[config.mk]
export PLATFORM = ihp-sg13g2
export DESIGN_NAME = hazard_ctrl
export DESIGN_NICKNAME = d
export VERILOG_FILES = /design/src/rtl/hazard_ctrl.sv
export SDC_FILE = /design/constraint.sdc
export NUM_CORES = 1
export LEC_CHECK = 0
export ABC_AREA = 0
export CORE_MARGIN = 20
export CORE_UTILIZATION = 45
export CTS_CLUSTER_SIZE = 5
export DETAILED_ROUTE_END_ITERATION = 10
export DONT_BUFFER_PORTS = 1
export PLACE_DENSITY = 0.71
export SETUP_SLACK_MARGIN = 0.3
export SYNTH_ARGS = -nofsm -noshare
export SYNTH_HDL_FRONTEND = slang
export SYNTH_SLANG_ARGS = --single-unit
export TNS_END_PERCENT = 5
[constraint.sdc]
create_clock -name clk_i -period 3 [get_ports clk_i]
set_clock_uncertainty 0.1 [all_clocks]
set_input_delay 0.15 -clock clk_i [delete_from_list [all_inputs] [get_ports clk_i]]
set_output_delay 0.15 -clock clk_i [all_outputs]
set_load 0.01 [all_outputs]
[src/rtl/hazard_ctrl.sv]
// Hazard and stall controller: load-use bubbles, branch flushes and
// data-memory wait-state freezes with timeout, plus stall/flush counters.
module hazard_ctrl #(
    parameter int MEM_TIMEOUT = 16
) (
    input  logic        clk_i,
    input  logic        rst_i,
    input  logic [4:0]  IF_ID_RS_i,
    input  logic [4:0]  IF_ID_RT_i,
    input  logic        ID_EX_MemRd_i,
    input  logic [4:0]  ID_EX_RT_i,
    input  logic        Branch_taken_i,
    input  logic        DMem_req_i,
    input  logic        DMem_ack_i,
    output logic        PC_Write_o,
    output logic        IF_ID_Write_o,
    output logic        IF_ID_Flush_o,
    output logic        ID_EX_Flush_o,
    output logic        Pipe_Freeze_o,
    output logic        Mem_err_o,
    output logic [15:0] Stall_cnt_o,
    output logic [15:0] Flush_cnt_o
);

    typedef enum logic {
        RUN,
        MEM_WAIT
    } state_e;

    localparam logic [15:0] WaitLast = 16'(MEM_TIMEOUT - 1);

    state_e      state_q, state_d;
    logic [15:0] wait_q, wait_d;
    logic [15:0] stall_q, flush_q;
    logic        err_q, err_d;

    logic mem_start;
    logic load_use;
    logic advance;

    assign mem_start = DMem_req_i & ~DMem_ack_i;
    assign load_use  = ID_EX_MemRd_i & (ID_EX_RT_i != 5'd0) &
                       ((ID_EX_RT_i == IF_ID_RS_i) |
                        (ID_EX_RT_i == IF_ID_RT_i));

    // While reset is held the outputs behave as in RUN.
    always_comb begin
        PC_Write_o    = 1'b1;
        IF_ID_Write_o = 1'b1;
        IF_ID_Flush_o = 1'b0;
        ID_EX_Flush_o = 1'b0;
        Pipe_Freeze_o = 1'b0;
        state_d       = state_q;
        wait_d        = wait_q;
        err_d         = err_q;
        advance       = 1'b0;

        if (state_q == MEM_WAIT && rst_i) begin
            if (DMem_ack_i || wait_q == WaitLast) begin
                state_d = RUN;
                advance = 1'b1;
                if (!DMem_ack_i) begin
                    err_d = 1'b1;
                end
            end else begin
                PC_Write_o    = 1'b0;
                IF_ID_Write_o = 1'b0;
                Pipe_Freeze_o = 1'b1;
                wait_d        = wait_q + 16'd1;
            end
        end else if (mem_start) begin
            PC_Write_o    = 1'b0;
            IF_ID_Write_o = 1'b0;
            Pipe_Freeze_o = 1'b1;
            state_d       = MEM_WAIT;
            wait_d        = 16'd0;
        end else begin
            advance = 1'b1;
        end

        if (advance) begin
            if (load_use) begin
                PC_Write_o    = 1'b0;
                IF_ID_Write_o = 1'b0;
                ID_EX_Flush_o = 1'b1;
            end else if (Branch_taken_i) begin
                IF_ID_Flush_o = 1'b1;
            end
        end
    end

    always_ff @(posedge clk_i) begin
        if (!rst_i) begin
            state_q <= RUN;
            wait_q  <= 16'd0;
            err_q   <= 1'b0;
            stall_q <= 16'd0;
            flush_q <= 16'd0;
        end else begin
            state_q <= state_d;
            wait_q  <= wait_d;
            err_q   <= err_d;
            if (!PC_Write_o && stall_q != 16'hFFFF) begin
                stall_q <= stall_q + 16'd1;
            end
            if (IF_ID_Flush_o && flush_q != 16'hFFFF) begin
                flush_q <= flush_q + 16'd1;
            end
        end
    end

    assign Mem_err_o   = err_q;
    assign Stall_cnt_o = stall_q;
    assign Flush_cnt_o = flush_q;

endmodule
==> results of run 1 <==
[metrics by stage]
stage	total power, W	setup slack, ps
2_1_floorplan	0.000970	1610
4_1_cts	0.00124	840
3_3_place_gp	0.000975	1140
5_1_grt	0.00128	687
3_5_place_dp	0.000977	1040
6_report	0.00123	870
[repair_timing]
action                                 4_1_cts  5_1_grt
setup endpoints to repair                    0        0
hold buffers                                 3        0
endpoints found under the hold margin        6        0
[routing by layer]
layer   GRT usage [%]  vias up  part of all wire [%]
Metal1              -     1278                     -
Metal2           15.1     1085                    52
Metal3           9.86       27                    46
Metal4              0        2                   1.9
Metal5              0        -                 0.042
[logic make-up (layout without fill, tap and decap cells)]
family,Yosys count,count (layout),share of synthesized area [%]
flops,50,50,45.7
mux,22,22,7.44
compound gates,27,27,4.90
simple gates,178,178,30.8
xor+xnor,23,23,6.22
buf+inv,36,53,4.80
other cells,1,50,0.135
[path summary, 6_finish.rpt]
| check | slack [ps] | to | depth (start not counted) |
|---|---|---|---|
| worst max-delay path | 870 | IF_ID_Flush_o | 9 |
| worst min-delay path | 9 | Flush_cnt_o[4]$_SDFFE_PN0P_ | 2 |
| worst max register to register | 1050 | Flush_cnt_o[13]$_SDFFE_PN0P_ | 9 |
| worst min register to register | 230 | Mem_err_o$_SDFFE_PN0P_ | 2 |
[state kept, by name, indices dropped and copies added, names as in the netlist]
signal / flops
Flush_cnt_o: 16
Mem_err_o: 1
state_q: 1
wait_q: 16
Stall_cnt_o: 16
[power by group through the flow]
stage                     Clock, W  Sequential, W  Combinational [W]
final                     0.000267       0.000910          0.0000578
after detailed placement         0       0.000923          0.0000538
after CTS                 0.000277       0.000909          0.0000572
after floorplan                  0       0.000921          0.0000484
after global placement           0       0.000923          0.0000520
after global routing      0.000303       0.000909          0.0000653
[area by class of cell]
cell class,instances,area [sq um]
Clock buffer,9,131
Clock inverter,6,32.7
Multi-Input combinational cell,250,2650
Fill cell,660,5640
Timing Repair Buffer,17,151
Sequential cell,50,2450
Tie cell,50,363
Inverter,21,114
[layout by cell type, fill, tap and decap left out, types with 13 or more instances in the layout]
cell | Yosys | final
and2_1 | 30 | 30
buf_1 | 10 | 14
dfrbpq_1 | 50 | 50
inv_1 | 21 | 27
mux2_1 | 22 | 22
nand3_1 | 16 | 16
nor2_1 | 48 | 48
nor3_1 | 20 | 20
tiehi | 1 | 50
xor2_1 | 13 | 13
==> results by group, run 1 <==
Synth
  • Post-synthesis cell count: 337
  • Mean Syn Cell Area: between 15 and 20 sq um
  • Post-synth top area share: 45.7%
  • Most frequent cell after synthesis: dfrbpq_1
  • Ys flop type: dfrbpq_1
  • Cell taking the most area after synthesis: dfrbpq_1
  • Top cells by area, synth: dfrbpq_1 (46%), mux2_1 (7.4%), nor2_1 (6.5%), and2_1 (5.1%), xor2_1 (3.5%)
  • Synth Cell Area: between 5000 and 6000 sq um
  • Top cells by count, synth: dfrbpq_1 (50), nor2_1 (48), and2_1 (30)
  • Synth unique cells: 33
  • Yosys reg bits: 50
  • Register area share after synthesis: 45.7%
  • Warnings, synthesis: 1

Worst setup path
  • Crit path launch type: input port
  • Critical path required time: 2750 ps
  • Slowest stage delay, CP: 470 ps
  • Critical path capture point type: output port
  • Crit-path leading delay family: buffers and inverters
  • CP Launch Point: rst_i
  • Data arrival, critical path: 1880 ps
  • Worst path bufs/invs: 4
  • R2r startpoint: wait_q[4]$_SDFFE_PN0P_
  • WS Path Type: input port to output port
  • Slowest CP cell: dlygate4sd3_1
  • CP cell instances: dlygate4sd3_1 > nor2b_1 > and2_1 > a21oi_1 > o21ai_1 > buf_1 > buf_1 > inv_1 > and2_1
  • Crit-path max FO: 23

Clock tree
  • Post_cts resized: 0
  • CTS tree: done
  • Post-CTS Setup Inserts: 0
  • Total CTS buffers: 9
  • Root Driver: buf_4
  • Worst-path clk slew: 50 ps
  • # clock sinks: 50
  • Clk Latency, worst-skew pair: about 230 ps
  • # H-tree levels: 3
  • CTS max path bufs: 2

Detailed routing
  • Post-route DRC: 0
  • Final ANT Viol Nets: 0
  • Vias per cell: 5.94
  • Vias: 2392
  • Metal2 WL: 4970 microns
  • Final WL: between 9000 and 10000 microns
  • WL/cell: roughly 24 microns
  • First DRT Iteration DRCs: 167
  • Metal3 routed WL: 4460 microns
  • Pre-Repair DR Iteration Count: 4
  • Metal4 wire len: 182 microns

Die
  • Starting density of the core: 46.5%
  • Row count: 28
  • Die height: 149 microns
  • Top-Level Pins: 59
  • Core area: 11500 sq um
  • Die Area: 22300 sq um
  • Tap Count: 0
  • Die W: 149 microns

STA
  • Unrepaired setup endpoints after global routing: false
  • Final setup fails: 0
  • Fin. Hold Viols: 0
  • Final hold slack: roughly 9.4 ps
  • Final min period: 2130 ps
  • Worst slew margin: 87.5%
  • Final Max Tran Viols: 0
  • Max-fanout violation count: 0
  • Final worst-path cycle share: a little under three quarters
  • Fmax: 0.470 GHz
  • Final setup TNS: 0 ps
  • Worst slew pin tran: approximately 310 ps

Power
  • Sw frac: 15.7%
  • Seq pwr share: 73.7%
  • LEAKAGE: 373 nW
  • Comb pwr share: 4.7%
  • Pint: about 0.0010 W
  • Net Sw Power: 0.000194 W
  • Clk pwr share: between 20% and 30%
  • Power per cell area: 210 nW/um^2
  • Max IR drop VDD: 1.60 mV

Final layout
  • P&R area growth vs syn: 9.81%
  • Final net count: 420
  • Util after Layout: 51.1%
  • Post-route cell area: 5890 sq um
  • Post-route non-filler standard cell count: 403
  • Share of layout cells above drive strength 1: 2.98%
  • Number of diodes: 0

Global route
  • GR Overflow Total: 0
  • Vias in the first global route: 2387
  • Initial antenna violation count: 0
  • Largest net degree at the start of global routing: 24
  • First-pass GRT wire length: between 15000 and 20000 microns
  • All-Layer GR Usage: 6.09%

Hold path
  • Worst Hold Class: input port to flip-flop
  • Hold Crit Start: rst_i

Placement
  • Placed cells: ~390
  • Post-Place Cell Area: roughly 5700 sq um
  • Port Buf Inserts: 0
  • Final HPWL DP: 7430 microns
  • Gp weighted congestion: 0.605

Run status
  • Outcome: finished, final reports clean

Flow run
  • # Max-Cap Violations: 0
Note: power is estimated with default switching activity, not from simulation.
==> inputs of run 2 (changes only) <==
Clock period 3 ns to 2 ns, I/O delays scaled along.
==> results by group, run 2 (same netlist as run 1, synthesis figures left out) <==
Flow run
  • # Max-Cap Violations: 0 (unchanged)

STA
  • Final min period: about 1700 ps
  • Worst slew margin: 88.3% (was 87.5%)
  • Final Max Tran Viols: 0 (unchanged)
  • Unrepaired setup endpoints after global routing: true (was false)
  • Fmax: between 0.5 and 0.6 GHz
  • Final worst-path cycle share: between 80 and 90%
  • Max-fanout violation count: 0 (unchanged)
  • Setup WS post-layout: 330 ps (was 870 ps)
  • Fin. Hold Viols: 0 (unchanged)
  • Final setup TNS: 0 ps (unchanged)
  • Final setup fails: 0 (unchanged)
  • Worst slew pin tran: 292 ps (was 314 ps)

Global route
  • First-pass GRT wire length: 15500 microns (was 15300 microns)
  • GR Overflow Total: 0 (unchanged)
  • Vias in the first global route: 2440 (was 2387)
  • Initial antenna violation count: 0 (unchanged)
  • Largest net degree at the start of global routing: 25 (was 24)
  • All-Layer GR Usage: 6.18% (was 6.09%)

Worst setup path
  • Critical path required time: 2020 ps (was 2750 ps)
  • Crit path launch type: flip-flop (was input port)
  • CP cell instances: and4_1 > nand4_1 > nor2_2 > nand4_1 > nand4_1 > mux2_1 (was dlygate4sd3_1 > nor2b_1 > and2_1 > a21oi_1 > o21ai_1 > buf_1 > buf_1 > inv_1 > and2_1)
  • Slowest stage delay, CP: 300 ps (was 470 ps)
  • Critical path capture point type: flip-flop (was output port)
  • Data arrival, critical path: 1690 ps (was 1880 ps)
  • Slowest CP cell: nand4_1 (was dlygate4sd3_1)
  • Worst path bufs/invs: 0 (was 4)
  • CP dominant cell by count: nand4_1
  • WS Path Type: flip-flop to flip-flop (was input port to output port)
  • Crit-path max FO: 5 (was 23)
  • Crit-path leading delay family: simple AND/OR/NAND/NOR gates (was buffers and inverters)

Placement
  • Pre-CTS setup slack: 313 ps (was 1040 ps)
  • Final HPWL DP: 7540 microns (was 7430 microns)
  • Port Buf Inserts: 0 (unchanged)
  • Placed cells: 389 (was 385)
  • Gp weighted congestion: 0.599 (was 0.605)

Final layout
  • Commonest non-fill, non-tap cell in the layout: tiehi
  • Most frequent cells in the layout: tiehi (50), dfrbpq_1 (49), nor2_1 (48) (was dfrbpq_1 (50), tiehi (50), nor2_1 (48))
  • P&R area growth vs syn: 12.9% (was 9.81%)
  • Fillers: 671 (was 660)
  • Share of layout cells above drive strength 1: 4.32% (was 2.98%)
  • Post-route non-filler standard cell count: 417 (was 403)
  • Final net count: 434 (was 420)
  • Number of diodes: 0 (unchanged)

Clock tree
  • Clk Latency, worst-skew pair: 240 ps (was 230 ps)
  • CTS max path bufs: 2 (unchanged)
  • Worst-path clk slew: 50 ps (about the same)
  • Root Driver: buf_4 (unchanged)
  • # H-tree levels: 3 (unchanged)
  • Total CTS buffers: 9 (unchanged)
  • CTS tree: done (unchanged)
  • # clock sinks: 50 (unchanged)

Detailed routing
  • Vias: 2469 (was 2392)
  • Final WL: 10100 microns (was 9620 microns)
  • Final ANT Viol Nets: 0 (unchanged)
  • WL/cell: 24.2 microns (was 23.9 microns)
  • Vias per cell: 5.92 (was 5.94)
  • Post-route DRC: 0 (unchanged)
  • Metal3 routed WL: 4630 microns (was 4460 microns)
  • Metal2 WL: 5330 microns (was 4970 microns)
  • Pre-Repair DR Iteration Count: 4 (unchanged)
  • Metal4 wire len: 128 microns (was 182 microns)
  • First DRT Iteration DRCs: 180 (was 167)

Die
  • Die Area: 22300 sq um (unchanged)
  • Row count: 28 (unchanged)
  • Core area: 11500 sq um (unchanged)
  • Starting density of the core: 46.5% (unchanged)
  • Tap Count: 0 (unchanged)
  • Die W: 149 microns (unchanged)
  • Die height: 149 microns (unchanged)
  • Top-Level Pins: 59 (unchanged)

Power
  • Sw frac: 16.0% (was 15.7%)
  • LEAKAGE: 360 nW (was 373 nW)
  • Net Sw Power: 0.000299 W (was 0.000194 W)
  • Power per cell area: 308 nW/um^2 (was 210 nW/um^2)
  • Seq pwr share: 73.2% (was 73.7%)
  • Comb pwr share: 5.3% (was 4.7%)
  • Max IR drop VDD: 2.63 mV (was 1.60 mV)
  • Clk pwr share: 21.5% (was 21.6%)
  • Pint: 0.00157 W (was 0.00104 W)
  • Total power draw: 0.00187 W (was 0.00123 W)

Run status
  • Outcome: finished, final reports clean (unchanged)

Hold path
  • Worst Hold Class: input port to flip-flop (unchanged)
-- run 2: worst paths after layout --
check	from	end	slack (ps)	cells past startpoint
max	Stall_cnt_o[8]$_SDFFE_PN0P_	Stall_cnt_o[3]$_SDFFE_PN0P_	330	6
min	rst_i	Flush_cnt_o[7]$_SDFFE_PN0P_	10	3
max reg2reg	Stall_cnt_o[8]$_SDFFE_PN0P_	Stall_cnt_o[3]$_SDFFE_PN0P_	330	6
min reg2reg	wait_q[0]$_SDFFE_PN0P_	wait_q[0]$_SDFFE_PN0P_	230	2
-- run 2: cell type report --
cell class | instances | area, sq um | area share (%)
timing repair buffer | 31 | 278 | 4.58
multi-input combinational | 250 | 2680 | 44.3
clock inverter | 6 | 32.7 | 0.539
tie | 50 | 363 | 5.99
clock buffer | 9 | 131 | 2.16
sequential | 50 | 2450 | 40.5
inverter | 21 | 116 | 1.92
-- run 2: layer usage --
metal,vias up,part of all wire (%),global-route usage [%]
Metal1,1302,-,-
Metal2,1133,53,15.4
Metal3,34,46,9.95
Metal4,0,1.3,0.0632
Metal5,-,0,0
-- run 2: what timing repair did --
action                                  4_1_cts  5_1_grt
pin swaps                                     0        1
hold endpoints to repair                     25        0
endpoints found under the setup margin        2       15
setup buffers                                 1        3
gates resized for setup                       2        3
hold buffers                                  5        0
-- run 2: power by group through the flow --
stage,Combinational (W),Sequential [W],Clock [W]
after CTS,0.0000949,0.00136,0.000415
final,0.0000987,0.00137,0.000401
after detailed placement,0.0000827,0.00138,0
after global placement,0.0000807,0.00138,0
after global routing,0.000111,0.00136,0.000449
after floorplan,0.0000726,0.00138,0
-- run 2: metrics by stage --
stage	utilization [%]	cell area, sq um	hold slack, ps
3_3_place_gp	49.5	5710	112
5_1_grt	52.5	6050	22.3
6_report	52.5	6050	14.2
2_1_floorplan	-	5720	120
3_5_place_dp	49.5	5710	123
4_1_cts	51.9	5980	6.59
-- run 2: worst register-to-register path: cells and delay by family (launching register included) --
family / cells / stage delay (ps)
flip-flops: 1 / 260
multiplexers: 1 / 190
AND/OR/NAND/NOR: 5 / 1010
